### src/rtl/mul_div_unit.sv
// Multi-cycle RV32M/RV64M multiply/divide unit with valid/ready handshake.
// One radix-2 shift-add / restoring-divide datapath shared by all M ops.
module mul_div_unit #(
  parameter int DATA_W = 32
) (
  input  logic              Clk,
  input  logic              Rst,
  input  logic              InValid,
  output logic              InReady,
  input  logic [2:0]        Funct,
  input  logic [DATA_W-1:0] InputA,
  input  logic [DATA_W-1:0] InputB,
  input  logic              Flush,
  output logic              OutValid,
  input  logic              OutReady,
  output logic [DATA_W-1:0] Result,
  output logic              DivByZero,
  output logic              Overflow
);

  localparam int W     = DATA_W;
  localparam int CNT_W = $clog2(DATA_W) + 1;
  localparam logic [W-1:0] MIN = {1'b1, {(W-1){1'b0}}};

  typedef enum logic [1:0] {IDLE, CALC, FIX, DONE} state_t;

  state_t           state, state_nx;
  logic [CNT_W-1:0] cnt;
  logic [2:0]       op;
  logic             neg_a, neg_b;
  logic [2*W-1:0]   acc;
  logic [W-1:0]     b;

  logic             accept, special, is_div;
  logic             signed_a, signed_b, sa, sb;
  logic             div_zero, div_ovf;
  logic [W-1:0]     mag_a, mag_b, spec_res;
  logic [W:0]       sum, r, rd;
  logic             ge;
  logic [2*W-1:0]   mul_step, div_step, prod;
  logic [W-1:0]     res_fix;

  always_comb begin
    signed_a = 1'b0;
    signed_b = 1'b0;
    case (Funct)
      3'd1, 3'd4, 3'd6: begin
        signed_a = 1'b1;
        signed_b = 1'b1;
      end
      3'd2:    signed_a = 1'b1;
      default: ;
    endcase
  end

  assign is_div   = Funct[2];
  assign sa       = signed_a & InputA[W-1];
  assign sb       = signed_b & InputB[W-1];
  assign mag_a    = sa ? -InputA : InputA;
  assign mag_b    = sb ? -InputB : InputB;
  assign div_zero = is_div && (InputB == '0);
  assign div_ovf  = is_div && !Funct[0] && !div_zero
                    && (InputA == MIN) && (InputB == '1);
  assign special  = div_zero | div_ovf;
  assign accept   = InValid && InReady && !Flush;

  always_comb begin
    spec_res = '0;
    if (div_zero)
      spec_res = Funct[1] ? InputA : '1;
    else if (div_ovf)
      spec_res = Funct[1] ? '0 : InputA;
  end

  // acc holds {hi, lo}: product halves, or {remainder, dividend/quotient}
  assign sum      = {1'b0, acc[2*W-1:W]} + (acc[0] ? {1'b0, b} : '0);
  assign mul_step = {sum, acc[W-1:1]};
  assign r        = {acc[2*W-1:W], acc[W-1]};
  assign ge       = r >= {1'b0, b};
  assign rd       = ge ? r - {1'b0, b} : r;
  assign div_step = {rd[W-1:0], acc[W-2:0], ge};

  assign prod = (neg_a ^ neg_b) ? -acc : acc;

  always_comb begin
    res_fix = '0;
    case (op)
      3'd0:             res_fix = prod[W-1:0];
      3'd1, 3'd2, 3'd3: res_fix = prod[2*W-1:W];
      3'd4, 3'd5:
        res_fix = (neg_a ^ neg_b) ? -acc[W-1:0] : acc[W-1:0];
      default:
        res_fix = neg_a ? -acc[2*W-1:W] : acc[2*W-1:W];
    endcase
  end

  always_ff @(posedge Clk or posedge Rst) begin
    if (Rst) state <= IDLE;
    else     state <= state_nx;
  end

  always_comb begin
    state_nx = state;
    case (state)
      IDLE: if (accept) state_nx = special ? DONE : CALC;
      CALC: if (cnt == CNT_W'(W-1)) state_nx = FIX;
      FIX:  state_nx = DONE;
      DONE: if (OutReady) state_nx = IDLE;
      default: state_nx = IDLE;
    endcase
    if (Flush) state_nx = IDLE;
  end

  always_comb begin
    InReady  = (state == IDLE);
    OutValid = (state == DONE);
  end

  always_ff @(posedge Clk or posedge Rst) begin
    if (Rst) begin
      cnt       <= '0;
      op        <= '0;
      neg_a     <= 1'b0;
      neg_b     <= 1'b0;
      acc       <= '0;
      b         <= '0;
      Result    <= '0;
      DivByZero <= 1'b0;
      Overflow  <= 1'b0;
    end else if (Flush) begin
      DivByZero <= 1'b0;
      Overflow  <= 1'b0;
    end else begin
      case (state)
        IDLE: if (accept) begin
          op        <= Funct;
          neg_a     <= sa;
          neg_b     <= sb;
          acc       <= {{W{1'b0}}, mag_a};
          b         <= mag_b;
          cnt       <= '0;
          DivByZero <= div_zero;
          Overflow  <= div_ovf;
          if (special) Result <= spec_res;
        end
        CALC: begin
          cnt <= cnt + 1'b1;
          acc <= op[2] ? div_step : mul_step;
        end
        FIX:     Result <= res_fix;
        default: ;
      endcase
    end
  end

endmodule

### config.mk
export PLATFORM = asap7
export DESIGN_NAME = mul_div_unit
export DESIGN_NICKNAME = d
export VERILOG_FILES = /design/src/rtl/mul_div_unit.sv
export SDC_FILE = /design/constraint.sdc
export NUM_CORES = 1
export LEC_CHECK = 0
export ABC_CLOCK_PERIOD_IN_PS = 551
export BUFFER_PORTS_ARGS = -buffer_cell BUFx4_ASAP7_75t_R
export CORE_ASPECT_RATIO = 1.25
export CORE_MARGIN = 1
export CORE_UTILIZATION = 57
export CORNER = TC
export DETAILED_ROUTE_END_ITERATION = 7
export PLACE_DENSITY = 0.88
export SLEW_MARGIN = 20
export SYNTH_ARGS = -nofsm -noshare
export SYNTH_HDL_FRONTEND = slang
export SYNTH_SLANG_ARGS = --single-unit
export TNS_END_PERCENT = 50
### constraint.sdc
# times in ps, capacitances in fF
create_clock -name Clk -period 551 [get_ports Clk]
set_input_delay 110.2 -clock Clk [delete_from_list [all_inputs] [get_ports Clk]]
set_output_delay 110.2 -clock Clk [all_outputs]
set_load 2 [all_outputs]
## After elaboration in Yosys (flattened, before gate mapping)

Index checks and enable logic that the tools add are counted.

- Input port bits: 72
- Output and inout port bits: 36
- Word-level logic and storage cells: 104
- Register bits after elaboration: 143

- Add/sub/neg operators: 8
- Muxes and demuxes: 34
- Order comparisons: 1
- Bitwise logic cells: 5
- Eq/ne operators: 20
- Reductions and logical operators: 26

Operator list:

| operator | number |
|---|---|
| $mux W32 | 12 |
| $mux W64 | 3 |
| $neg A32 Y32 | 4 |
| $pmux W64 S2 | 1 |
| $pmux W32 S3 | 1 |
| $eq A32 B32 Y1 const B | 2 |
| $neg A64 Y64 | 1 |
| $pmux W32 S2 | 1 |
| $add A32 B32 Y33 | 1 |
| $ge A33 B32 Y1 | 1 |
| $logic_not A32 Y1 | 1 |
| $sub A32 B32 Y32 | 1 |
| $eq A3 B3 Y1 const B | 4 |
| $pmux W6 S2 | 1 |
| $mux W2 | 5 |
| $eq A3 B2 Y1 const B | 3 |
| $reduce_and A3 Y1 | 3 |
| $mux W1 | 8 |
| $pmux W2 S4 | 1 |
| $reduce_bool A2 Y1 | 4 |
| $logic_and A1 B1 Y1 | 7 |
| $add A6 B1 Y6 const B | 1 |
| $eq A3 B1 Y1 const B | 2 |
| $eq A6 B5 Y1 const B | 1 |
| other kinds (19) | 25 |

## Depth between registers and ports, before layout

Gate-level depths: netlist of the first run.

- Word-level depth: 11
- Mapped depth: 17
- Mapped depth without buffers: 12

## Worst setup path after synthesis of the first run

OpenSTA, ideal clock, no wires.

- Path kind: reg2reg
- Start: register acc[0]
- End: register acc[63]
- Library setup time: 8.7 ps
- Arrival time: 627.1 ps
- Setup slack: -84.8 ps
- Stages on the path, launching flop included: 18
- Buffers on the path: 6
- Clock period less this slack: 635.8 ps
- Required time: 542.3 ps
- Cells stage by stage: DFFASRHQNx1 BUFx2 BUFx2 BUFx2 BUFx2 BUFx2 BUFx2 OR2x2 FAx1 OA21x2 AO32x1 OA21x2 AO32x1 AO21x1 AO21x1 AO21x1 OA211x2 OA221x2

- Cells in the longest elaborated chain, start to end: 4

RTL lines:

| what | RTL line | RTL |
|---|---|---|
| start: declaration | 31 | `logic [2*W-1:0] acc;` |
| start signal: assignment | 139 | `acc <= {{W{1'b0}}, mag_a};` |
| start signal: assignment | 148 | `acc <= op[2] ? div_step : mul_step;` |
| $mux W32 | 76 | `assign sum = {1'b0, acc[2*W-1:W]} + (acc[0] ? {1'b0, b} : '0);` |
| $add A32 B32 Y33 | 76 |  |
| $mux W64 | 148 |  |
| $pmux W64 S2 | 134 | `case (state)` |

No other way between the ends.
A chain may end at the register's enable or synchronous reset.

## Final worst setup path of the first run

- Start: register acc[0]
- End: register acc[61]

The elaborated chain is that of the path after synthesis.

==> results of run 1 <==
logic make-up (layout without fill, tap and decap cells):
kind of cell             Yosys count  in the layout  synth area share (%)
AO/OA/AOI/OAI                    710            710                  30.2
AND/OR/NAND/NOR                  696            696                  24.0
buffers and inverters            321            402                  7.29
XOR/XNOR                         272            272                  16.6
other                              1            143                0.0166
adder cells (fa/ha/maj)           26             26                  1.35
flip-flops                       143            143                  20.6
cells in the mapped netlist, types with 22 or more instances:
library cell,count,area [um2]
OR2x2,52,4.55
AO221x1,36,5.25
AND5x1,22,2.57
XOR2x2,56,8.98
AND3x1,85,7.44
NOR2x1,98,8.57
DFFASRHQNx1,143,54.2
OA211x2,71,8.28
NAND2x1,112,9.80
MAJx2,24,3.15
BUFx2,173,12.6
XNOR2x2,216,34.6
AO32x1,44,5.13
OR3x1,70,6.12
INVx1,145,6.34
AO21x1,262,22.9
AND4x1,66,6.74
AOI21x1,32,3.73
OA21x2,111,11.3
AO22x1,24,3.15
OAI21x1,53,6.18
AND2x2,162,14.2
critical path: cells and delay by family, from the launching register on:
kind / cells / cell delay, ps
AO/OA/AOI/OAI: 8 / 293
flip-flops: 1 / 85
adder cells (fa/ha/maj): 1 / 46
XOR/XNOR: 1 / 27
AND/OR/NAND/NOR: 1 / 47
flip-flops by register name (all words and copies together) (netlist names):
| name | flops |
|---|---|
| neg_b | 1 |
| acc | 64 |
| cnt | 6 |
| state | 2 |
| neg_a | 1 |
| Result | 32 |
| Overflow | 1 |
| b | 32 |
| op | 3 |
| DivByZero | 1 |
stage by stage:
stage	setup WS [ps]	power (mW)	instance area, um2
after floorplan	-22.1	2.74	270
after global placement	-6.66	3.06	284
after detailed placement	-13.5	3.10	284
after CTS	41.9	3.50	291
after global routing	30.3	3.63	291
final	35.4	3.54	291
power by group through the flow:
stage	Combinational [mW]	Clock [mW]	Sequential (mW)
2_1_floorplan	2.24	0	0.501
3_3_place_gp	2.47	0	0.593
3_5_place_dp	2.50	0	0.598
4_1_cts	2.52	0.389	0.593
5_1_grt	2.62	0.399	0.605
6_report	2.56	0.389	0.598
final cells by class:
class | count | area, um2 | area share (%)
Inverter | 145 | 6.40 | 2.20
Sequential cell | 143 | 54.2 | 18.6
Timing Repair Buffer | 225 | 22.2 | 7.61
Clock inverter | 13 | 1.69 | 0.580
Tie cell | 143 | 6.25 | 2.15
Clock buffer | 19 | 5.58 | 1.92
Multi-Input combinational cell | 1704 | 190 | 65.2
Tap cell | 176 | 5.13 | 1.76
how the worst min path moves through the flow:
stage,startpoint,endpoint
3_3_place_gp,Result[31],Result[31]
6_report,Flush,DivByZero
5_1_grt,Flush,DivByZero
2_1_floorplan,Result[31],Result[31]
3_5_place_dp,Result[31],Result[31]
4_1_cts,Flush,DivByZero
routing by layer:
| layer | global-route usage [%] | vias to the layer above |
|---|---|---|
| M5 | 4.10 | 12 |
| M6 | 0 | 4 |
| M3 | 33.3 | 2239 |
| M2 | 31.1 | 11923 |
| M4 | 4.37 | 245 |
| M1 | - | 8012 |
| M7 | 0.274 | - |
==> metrics.txt, run 1 <==
# TYPE chip_impl_metric gauge
chip_impl_info{name="status",value="completed"} 1
chip_impl_metric{name="number_of_cts_inserted_buffers",unit=""} 17
chip_impl_info{name="cp-start-kind",value="flip-flop"} 1
chip_impl_metric{name="grt_pass1_wl",unit="um"} 10700
chip_impl_metric{name="die_area",unit="um2"} 553
chip_impl_metric{name="critical_path_peak_fanout",unit=""} 6
chip_impl_metric{name="die_x",unit="um"} 21.2
chip_impl_metric{name="route.antenna.remaining_nets",unit=""} 0
chip_impl_metric{name="comb_power_share",unit="%"} 72.2
chip_impl_metric{name="placed_cells_incl_taps",unit=""} 2535
chip_impl_metric{name="max-clock-path-buffers",unit=""} 2
chip_impl_metric{name="via_count_of_the_first_global_routing_pass",unit=""} 20110
chip_impl_metric{name="drt_first_iter_violations",unit=""} 684
chip_impl_metric{name="io_buffer_count",unit=""} 107
chip_impl_metric{name="final_min_period_over_clock_period",unit="%"} 93.6
chip_impl_metric{name="fillCellCount",unit=""} 2159
chip_impl_metric{name="grt_start_max_net_pins",unit=""} 144
chip_impl_metric{name="clock_pin_slew_of_the_registers_on_the_worst_case_setup_and_hold_paths",unit="ps"} 15
chip_impl_metric{name="ys_async_sr_fraction",unit="%"} 100
chip_impl_metric{name="route.layer.m2.wl",unit="um"} 2040
chip_impl_info{name="rsz0062_at_grt",value="no"} 1
chip_impl_info{name="crit_path_capture_type",value="flip-flop"} 1
chip_impl_metric{name="chipHeight",unit="um"} 26.0
chip_impl_metric{name="cts_setup_buffers",unit=""} 0
chip_impl_metric{name="cell_internal_pwr",unit="mW"} 2.00
chip_impl_metric{name="wirelength",unit="um"} 7070
chip_impl_metric{name="p_leak",unit="nW"} 238
chip_impl_metric{name="synthDistinctLibCells",unit=""} 41
chip_impl_metric{name="crit_path_largest_cell_delay",unit="ps"} 85
chip_impl_metric{name="dr_wl_m3",unit="um"} 3670
chip_impl_info{name="worstPathCellList",value="OR3x1, FAx1, OA21x2, AO32x1, OA21x2, AO32x1, AO21x1, AO21x2, AO211x2, XOR2x2, AO222x2"} 1
chip_impl_metric{name="drcViolationCount",unit=""} 0
chip_impl_metric{name="cts_max_level",unit=""} 4
chip_impl_info{name="final_cell_mix",value="AO21x1, XNOR2x2, AND2x2"} 1
chip_impl_metric{name="global_placement_routability_congestion",unit=""} 0.673
chip_impl_metric{name="worst_pin_slew",unit="ps"} 184
chip_impl_metric{name="global_route.overflow_total",unit=""} 0
chip_impl_metric{name="reg2regPathDepth",unit=""} 11
chip_impl_info{name="timing_worst_setup_path_type",value="flip-flop to flip-flop"} 1
chip_impl_metric{name="diodes",unit=""} 0
chip_impl_metric{name="required_time_of_the_critical_path",unit="ps"} 622
chip_impl_metric{name="power_share_of_the_sequential_group",unit="%"} 16.9
chip_impl_info{name="clock_tree_from_tritoncts",value="built"} 1
chip_impl_metric{name="power_per_cell_area",unit="nW/um2"} 12200
chip_impl_metric{name="worst_hold_depth",unit=""} 2
chip_impl_metric{name="total_switching_power",unit="mW"} 1.55
chip_impl_metric{name="viasPerCell",unit=""} 8.74
chip_impl_metric{name="place_hpwl",unit="um"} 5470
chip_impl_metric{name="synthesis.area_per_instance",unit="um2"} 0.121
chip_impl_metric{name="pin_count",unit=""} 108
chip_impl_info{name="hold_path_class",value="input pin to flip-flop"} 1
chip_impl_metric{name="clkPwrFrac",unit="%"} 11.0
chip_impl_metric{name="postLayoutCoreUtil",unit="%"} 64.0
chip_impl_metric{name="fin_skew",unit="ps"} 9.61
chip_impl_metric{name="reg2reg_setup_slack",unit="ps"} 35
chip_impl_metric{name="timing.max_slew.rel_slack",unit="%"} 42.6
chip_impl_info{name="crit-reg2reg-launch",value="acc[0]"} 1
chip_impl_metric{name="worst_hold_slack",unit="ps"} 47.9
chip_impl_metric{name="warnings_synthesis",unit=""} 1
chip_impl_metric{name="cts_hold_buffers",unit=""} 0
chip_impl_metric{name="vdd_drop_max",unit="uV"} 4610
chip_impl_info{name="critical_path.slowest_cell",value="DFFASRHQNx1"} 1
chip_impl_metric{name="drt_pre_antenna_iters",unit=""} 4
chip_impl_metric{name="netlist_area",unit="um2"} 263
chip_impl_metric{name="post-route-min-period",unit="ps"} 516
chip_impl_metric{name="m4WireLength",unit="um"} 1080
chip_impl_info{name="routed.top_layer",value="M7"} 1
chip_impl_metric{name="cap_viol_max_count",unit=""} 0
chip_impl_metric{name="final_cells",unit=""} 2568
chip_impl_metric{name="totalNegativeSetupSlack",unit="ps"} 0
chip_impl_info{name="rr_endpoint",value="acc[61]"} 1
chip_impl_metric{name="total_clock_sinks",unit=""} 143
chip_impl_metric{name="syn_inst",unit=""} 2169
chip_impl_metric{name="synth_seq_cells",unit=""} 143
chip_impl_metric{name="globalRouteTotalUtil",unit="%"} 15.1
chip_impl_metric{name="routed_wire_length_per_instance",unit="um"} 2.75
chip_impl_metric{name="fraction_of_final_layout_cells_sized_beyond_drive_strength_1",unit="%"} 42.0
chip_impl_info{name="crit_path_start",value="acc[0]"} 1
chip_impl_metric{name="dr_total_vias",unit=""} 22435
chip_impl_metric{name="num-nets-final",unit=""} 2453
chip_impl_metric{name="switching_share",unit="%"} 43.7
chip_impl_metric{name="clkLatencyLatePin",unit="ps"} 84
chip_impl_metric{name="hold_viol",unit=""} 0
chip_impl_metric{name="start_util",unit="%"} 57.8
chip_impl_metric{name="synth-seq-area-share",unit="%"} 20.6
chip_impl_info{name="most_common_cell_after_layout_fill_and_taps_aside",value="AO21x1"} 1
chip_impl_info{name="synthFlopType",value="DFFASRHQNx1"} 1
chip_impl_metric{name="coreArea",unit="um2"} 455
chip_impl_metric{name="placementRows",unit=""} 88
chip_impl_metric{name="maxSlewViolCount",unit=""} 0
chip_impl_metric{name="cts-resized-gates",unit=""} 0
chip_impl_info{name="worstSetupEndpoint",value="acc[61]"} 1
chip_impl_metric{name="peak_freq",unit="MHz"} 1940
chip_impl_metric{name="area.growth.synth_to_final",unit="%"} 10.6
chip_impl_metric{name="timing.final.setup_violations",unit=""} 0
chip_impl_metric{name="timing.critical_path.arrival",unit="ps"} 587
chip_impl_info{name="ctsRootBufferMaster",value="BUFx8"} 1
Note: power is estimated with default switching activity, not from simulation.
==> run 2, diff against run 1 <==
CAP_MARGIN = 30   (was not set)
CORE_ASPECT_RATIO = not set   (was 1.25)
==> run 2 against run 1 <==
  * Register-to-register slack worse by 6 ps
  * Clock skew is 0.23 ps higher
  * Combinational power decreased by 3%
  * Design area shrank 1.3%
  * Highest routed layer is now M6
  * Critical path type unchanged
  * Sequential cell count is the same
  * Count of clock-buffer cells in the layout up 7
  * Sequential power is 6.9% higher
  * Via count is 0.91% higher
==> metrics.txt, run 2 (synthesized netlist as in run 1, its figures left out) <==
# TYPE chip_impl_metric gauge
chip_impl_info{name="status",value="completed"} 1
chip_impl_metric{name="place_hpwl",unit="um"} 5620
chip_impl_info{name="worstPathCellList",value="OR3x1, FAx1, OA21x2, AO32x1, OA21x2, AO32x1, AO21x1, AO21x2, AO211x2, XOR2x2, AO222x2"} 1
chip_impl_metric{name="drt_pre_antenna_iters",unit=""} 5
chip_impl_metric{name="number_of_cts_inserted_buffers",unit=""} 17
chip_impl_info{name="crit_path_capture_type",value="flip-flop"} 1
chip_impl_metric{name="post-route-min-period",unit="ps"} 521
chip_impl_metric{name="total_clock_sinks",unit=""} 143
chip_impl_metric{name="fraction_of_final_layout_cells_sized_beyond_drive_strength_1",unit="%"} 41.2
chip_impl_metric{name="global_placement_routability_congestion",unit=""} 0.650
chip_impl_metric{name="max_reg_flops",unit=""} 64
chip_impl_metric{name="total_power",unit="mW"} 3.54
chip_impl_metric{name="grt_start_max_net_pins",unit=""} 79
chip_impl_metric{name="total_switching_power",unit="mW"} 1.54
chip_impl_metric{name="m4WireLength",unit="um"} 1170
chip_impl_metric{name="clkPwrFrac",unit="%"} 11.4
chip_impl_metric{name="diodes",unit=""} 0
chip_impl_metric{name="crit_path_largest_cell_delay",unit="ps"} 92
chip_impl_metric{name="comb_power_share",unit="%"} 70.5
chip_impl_metric{name="worst_hold_slack",unit="ps"} 43.1
chip_impl_metric{name="route.antenna.remaining_nets",unit=""} 0
chip_impl_metric{name="maxSlewViolCount",unit=""} 0
chip_impl_info{name="timing_worst_setup_path_type",value="flip-flop to flip-flop"} 1
chip_impl_metric{name="final_cells",unit=""} 2518
chip_impl_info{name="rsz0062_at_grt",value="no"} 1
chip_impl_metric{name="totalNegativeSetupSlack",unit="ps"} 0
chip_impl_metric{name="coreArea",unit="um2"} 457
chip_impl_metric{name="via_count_of_the_first_global_routing_pass",unit=""} 19994
chip_impl_metric{name="fin_skew",unit="ps"} 9.83
chip_impl_metric{name="cts-resized-gates",unit=""} 0
chip_impl_info{name="clock_tree_from_tritoncts",value="built"} 1
chip_impl_metric{name="global_route.overflow_total",unit=""} 0
chip_impl_metric{name="reg2reg_setup_slack",unit="ps"} 30
chip_impl_metric{name="grt_pass1_wl",unit="um"} 11000
chip_impl_metric{name="dr_total_vias",unit=""} 22639
chip_impl_info{name="ctsRootBufferMaster",value="BUFx8"} 1
chip_impl_metric{name="cap_viol_max_count",unit=""} 0
chip_impl_metric{name="dr_wl_m3",unit="um"} 3620
chip_impl_info{name="final_cell_mix",value="AO21x1, XNOR2x2, AND2x2"} 1
chip_impl_metric{name="critical_path_peak_fanout",unit=""} 8
chip_impl_metric{name="worst_pin_slew",unit="ps"} 196
chip_impl_metric{name="cts_hold_buffers",unit=""} 0
chip_impl_metric{name="max-clock-path-buffers",unit=""} 2
chip_impl_metric{name="timing.max_slew.rel_slack",unit="%"} 38.9
chip_impl_info{name="most_common_cell_after_layout_fill_and_taps_aside",value="AO21x1"} 1
chip_impl_metric{name="power_per_cell_area",unit="nW/um2"} 12300
chip_impl_metric{name="die_x",unit="um"} 23.5
chip_impl_metric{name="drcViolationCount",unit=""} 0
chip_impl_metric{name="p_leak",unit="nW"} 234
chip_impl_metric{name="switching_share",unit="%"} 43.5
chip_impl_info{name="registers.top_by_ff_count",value="acc"} 1
chip_impl_info{name="reg.largest.list",value="acc x64, Result x32, b x32"} 1
chip_impl_info{name="path_delay_family",value="compound AO/OA/AOI/OAI gates"} 1
chip_impl_metric{name="wirelength",unit="um"} 7270
chip_impl_metric{name="clock_pin_slew_of_the_registers_on_the_worst_case_setup_and_hold_paths",unit="ps"} 13
chip_impl_metric{name="cell_internal_pwr",unit="mW"} 2.00
chip_impl_metric{name="placed_cells_incl_taps",unit=""} 2485
chip_impl_metric{name="route.layer.m2.wl",unit="um"} 2120
chip_impl_metric{name="placementRows",unit=""} 79
chip_impl_metric{name="cts_setup_buffers",unit=""} 0
chip_impl_metric{name="final_min_period_over_clock_period",unit="%"} 94.6
chip_impl_info{name="hold_path_class",value="input pin to async pin"} 1
chip_impl_metric{name="vdd_drop_max",unit="uV"} 6300
chip_impl_metric{name="hold_viol",unit=""} 0
chip_impl_metric{name="io_buffer_count",unit=""} 107
chip_impl_metric{name="crit_buf_inv",unit=""} 0
chip_impl_metric{name="peak_freq",unit="MHz"} 1920
chip_impl_metric{name="num-nets-final",unit=""} 2421
chip_impl_metric{name="fillCellCount",unit=""} 2154
chip_impl_metric{name="chipHeight",unit="um"} 23.5
chip_impl_metric{name="routed_wire_length_per_instance",unit="um"} 2.89
chip_impl_metric{name="cts_max_level",unit=""} 4
chip_impl_metric{name="pin_count",unit=""} 108
chip_impl_metric{name="timing.final.setup_violations",unit=""} 0
chip_impl_metric{name="clkLatencyLatePin",unit="ps"} 86
chip_impl_metric{name="timing.critical_path.arrival",unit="ps"} 594
chip_impl_info{name="critical_path.slowest_cell",value="DFFASRHQNx1"} 1
chip_impl_metric{name="start_util",unit="%"} 57.6
chip_impl_metric{name="viasPerCell",unit=""} 8.99
chip_impl_metric{name="required_time_of_the_critical_path",unit="ps"} 623
chip_impl_metric{name="drt_first_iter_violations",unit=""} 778
chip_impl_info{name="cp-start-kind",value="flip-flop"} 1
chip_impl_metric{name="die_area",unit="um2"} 552
chip_impl_metric{name="power_share_of_the_sequential_group",unit="%"} 18.1
chip_impl_metric{name="globalRouteTotalUtil",unit="%"} 15.5
chip_impl_metric{name="area.growth.synth_to_final",unit="%"} 9.23
chip_impl_metric{name="postLayoutCoreUtil",unit="%"} 62.9
## run 2: worst paths after layout
path / from / to / cells after the start
worst min register to register: Result[6] / Result[6] / 1
min in group Clk: Flush / DivByZero / 2
max in group asynchronous: Rst / acc[63] / 3
worst max register to register: acc[0] / acc[61] / 11
worst min-delay path: Rst / acc[3] / 2
worst max-delay path: acc[0] / acc[61] / 11
## run 2: power by group through the flow
stage                     registers (mW)  clock network (mW)  logic (mW)
after floorplan                    0.501                   0        2.24
after global placement             0.632                   0        2.41
after detailed placement           0.636                   0        2.44
after CTS                          0.631               0.406        2.45
after global routing               0.646               0.416        2.56
final                              0.639               0.405        2.49
## run 2: final cells by class
cell class	instances	area [um2]	share of cell area, %
inverters	145	6.40	2.22
well taps	158	4.61	1.60
repair buffers	193	19.0	6.61
clock inverters	6	0.539	0.187
clock buffers	26	6.74	2.34
flip-flops and latches	143	54.2	18.8
tie cells	143	6.25	2.17
multi-input cells	1704	190	66.0
## run 2: through the flow
| step | area, um2 | worst slack, ps |
|---|---|---|
| floorplan | 270 | -22.1 |
| global placement | 280 | -18.7 |
| detailed placement | 280 | -28.0 |
| CTS | 288 | 40.0 |
| global route | 288 | 26.0 |
| finish | 288 | 29.7 |
## run 2: routing by layer
metal  track usage, %  part of all wire, %
M7                  0                    0
M6                  0                0.055
M5               5.72                  4.9
M4               4.70                   16
M3               31.9                   50
M2               33.6                   29
==> run 3, diff against run 2 <==
GPL_TIMING_DRIVEN = 0   (was not set)
==> run 3 against run 2 <==
  * Highest routed layer is now M7
  * Fmax is 5.3% lower
  * Critical endpoint is now Result[25]
  * Via count is 4.9% higher
  * Largest cell class unchanged
  * Count of clock-buffer cells in the layout is 4 lower
  * Sequential power is 20% lower
  * Design area is 2.4% higher
  * Clock power is 2% lower
  * Setup slack worse by 29 ps
==> metrics.txt, run 3 (synthesized netlist as in run 1, its figures left out) <==
# TYPE chip_impl_metric gauge
chip_impl_metric{name="cap_viol_max_count",unit=""} 0
chip_impl_info{name="crit_path_start",value="InputA[1]"} 1
chip_impl_metric{name="total_clock_sinks",unit=""} 143
chip_impl_metric{name="vdd_drop_max",unit="uV"} 6200
chip_impl_metric{name="wirelength",unit="um"} 8090
chip_impl_metric{name="grt_pass1_wl",unit="um"} 11800
chip_impl_metric{name="reg2reg_setup_slack",unit="ps"} 14
chip_impl_info{name="reg.largest.list",value="acc x64, Result x32, b x32"} 1
chip_impl_info{name="worstSetupEndpoint",value="Result[25]"} 1
chip_impl_metric{name="routed_wire_length_per_instance",unit="um"} 3.09
chip_impl_metric{name="final_cells",unit=""} 2616
chip_impl_metric{name="power_per_cell_area",unit="nW/um2"} 12200
chip_impl_metric{name="post-route-min-period",unit="ps"} 550
chip_impl_metric{name="final_min_period_over_clock_period",unit="%"} 99.9
chip_impl_info{name="most_common_cell_after_layout_fill_and_taps_aside",value="AO21x1"} 1
chip_impl_metric{name="number_of_cts_inserted_buffers",unit=""} 17
chip_impl_metric{name="max_reg_flops",unit=""} 64
chip_impl_info{name="registers.top_by_ff_count",value="acc"} 1
chip_impl_metric{name="multiInputGateArea",unit="um2"} 190
chip_impl_metric{name="area.growth.synth_to_final",unit="%"} 11.8
chip_impl_info{name="final_cell_mix",value="AO21x1, XNOR2x2, BUFx2"} 1
chip_impl_metric{name="via_count_of_the_first_global_routing_pass",unit=""} 20257
chip_impl_info{name="timing_worst_setup_path_type",value="input pin to flip-flop"} 1
chip_impl_metric{name="hold_viol",unit=""} 0
chip_impl_metric{name="pin_count",unit=""} 108
chip_impl_metric{name="die_x",unit="um"} 23.5
chip_impl_metric{name="postLayoutCoreUtil",unit="%"} 64.4
chip_impl_metric{name="reg2regPathDepth",unit=""} 12
chip_impl_metric{name="clkLatencyLatePin",unit="ps"} 88
chip_impl_metric{name="io_buffer_count",unit=""} 104
chip_impl_metric{name="fin_skew",unit="ps"} 11.3
chip_impl_metric{name="clock_pin_slew_of_the_registers_on_the_worst_case_setup_and_hold_paths",unit="ps"} 13
chip_impl_metric{name="route.antenna.remaining_nets",unit=""} 0
chip_impl_metric{name="fraction_of_final_layout_cells_sized_beyond_drive_strength_1",unit="%"} 43.7
chip_impl_metric{name="viasPerCell",unit=""} 9.08
chip_impl_metric{name="chipHeight",unit="um"} 23.5
chip_impl_metric{name="global_route.overflow_total",unit=""} 0
chip_impl_metric{name="area.sequential",unit="um2"} 54.2
chip_impl_info{name="ctsRootBufferMaster",value="BUFx8"} 1
chip_impl_metric{name="drcViolationCount",unit=""} 0
chip_impl_metric{name="global_placement_routability_congestion",unit=""} 0.666
chip_impl_metric{name="cts_max_level",unit=""} 4
chip_impl_metric{name="maxSlewViolCount",unit=""} 0
chip_impl_metric{name="grt_start_max_net_pins",unit=""} 49
chip_impl_metric{name="layout.cell_area.non_filler",unit="um2"} 295
chip_impl_info{name="rr_endpoint",value="acc[38]"} 1
chip_impl_metric{name="timing.max_slew.rel_slack",unit="%"} 69.3
chip_impl_metric{name="worst_pin_slew",unit="ps"} 98.2
chip_impl_metric{name="total_power",unit="mW"} 3.60
chip_impl_info{name="crit_path_capture_type",value="flip-flop"} 1
chip_impl_metric{name="peak_freq",unit="MHz"} 1820
chip_impl_metric{name="timing.critical_path.arrival",unit="ps"} 606
chip_impl_metric{name="timing.final.setup_violations",unit=""} 0
chip_impl_metric{name="die_area",unit="um2"} 552
chip_impl_metric{name="max-clock-path-buffers",unit=""} 2
chip_impl_metric{name="num-nets-final",unit=""} 2519
chip_impl_info{name="clock_tree_from_tritoncts",value="built"} 1
chip_impl_info{name="crit-reg2reg-launch",value="acc[43]"} 1
chip_impl_metric{name="required_time_of_the_critical_path",unit="ps"} 607
chip_impl_info{name="hold_path_class",value="input pin to async pin"} 1
chip_impl_metric{name="placed_cell_area",unit="um2"} 287
chip_impl_metric{name="dr_total_vias",unit=""} 23750
chip_impl_metric{name="dp_worst_setup_slack",unit="ps"} -121
chip_impl_metric{name="fillCellCount",unit=""} 2177
chip_impl_metric{name="placementRows",unit=""} 79
chip_impl_info{name="status",value="completed"} 1
chip_impl_metric{name="p_leak",unit="nW"} 240
chip_impl_metric{name="critical_path_peak_fanout",unit=""} 10
chip_impl_metric{name="place_hpwl",unit="um"} 6400
chip_impl_metric{name="layout_setup_ws",unit="ps"} 0.658
chip_impl_metric{name="diodes",unit=""} 0
chip_impl_metric{name="placed_cells_incl_taps",unit=""} 2576
chip_impl_metric{name="coreArea",unit="um2"} 457
chip_impl_metric{name="drt_first_iter_violations",unit=""} 784
chip_impl_metric{name="start_util",unit="%"} 57.6
chip_impl_info{name="rsz0062_at_grt",value="no"} 1
chip_impl_metric{name="drt_pre_antenna_iters",unit=""} 4
chip_impl_metric{name="globalRouteTotalUtil",unit="%"} 17.2
chip_impl_info{name="cp-start-kind",value="input pin"} 1
## run 3: changes by cell type in the layout (fill, tap and decap cells not counted), moves of 3 or more
cell    delta
BUFx2    +164
BUFx4      -3
BUFx24     +3
BUFx6f     -9
BUFx3     -62
BUFx8      -3
## run 3: what timing repair did
item,4_1_cts,5_1_grt
gates resized for setup,8,1
hold buffers,0,0
pin swaps,14,4
setup buffers,10,1
endpoints found under the setup margin,45,28
## run 3: report_power, final
group          internal (mW)  switching (mW)  total [mW]
clock network          0.243           0.155       0.398
registers              0.421          0.0929       0.514
logic                   1.34            1.35        2.69
total                   2.01            1.60        3.60
## run 3: area by class of cell
| cell class | count | share of cell area, % |
|---|---|---|
| inverters | 145 | 2.17 |
| multi-input cells | 1704 | 64.5 |
| clock buffers | 22 | 2.08 |
| well taps | 158 | 1.56 |
| tie cells | 143 | 2.12 |
| clock inverters | 10 | 0.317 |
| repair buffers | 118 | 4.37 |
| plain buffers | 173 | 4.48 |
| flip-flops and latches | 143 | 18.4 |
## run 3: how the worst min path moves through the flow
stage,endpoint,depth (start not counted),startpoint
after floorplan,Result[31],1,Result[31]
after global placement,Result[31],1,Result[31]
after detailed placement,Result[31],1,Result[31]
after CTS,acc[8],2,Rst
after global routing,acc[8],2,Rst
final,acc[8],2,Rst
## run 3: per-layer routing
| layer | part of all wire [%] | vias to the layer above | wire [um] | track usage, % |
|---|---|---|---|---|
| M1 | - | 8144 | - | - |
| M2 | 28 | 12483 | 2230 | 36.4 |
| M3 | 49 | 2766 | 3950 | 35.0 |
| M4 | 18 | 333 | 1450 | 6.42 |
| M5 | 5.4 | 20 | 438 | 6.45 |
| M6 | 0.16 | 4 | 13 | 0 |
| M7 | 0.074 | - | 6 | 0.141 |
## run 3: metrics by stage
| step | TNS [ps] | hold WS (ps) |
|---|---|---|
| floorplan | -370 | 55.2 |
| global placement | -16714 | 57.4 |
| detailed placement | -4046 | 57.6 |
| CTS | 0 | 41.6 |
| global route | 0 | 39.5 |
| finish | 0 | 44.3 |
## run 3: critical path, cell delays in order
cell and delay, ps:
BUFx4 26, OR5x1 53, OR5x1 47, OR5x1 56, OR5x1 50, OR4x2 59, OR4x1 49, AO21x2 34
AOI21x1 29, BUFx3 37, OA21x2 26, AO22x1 22
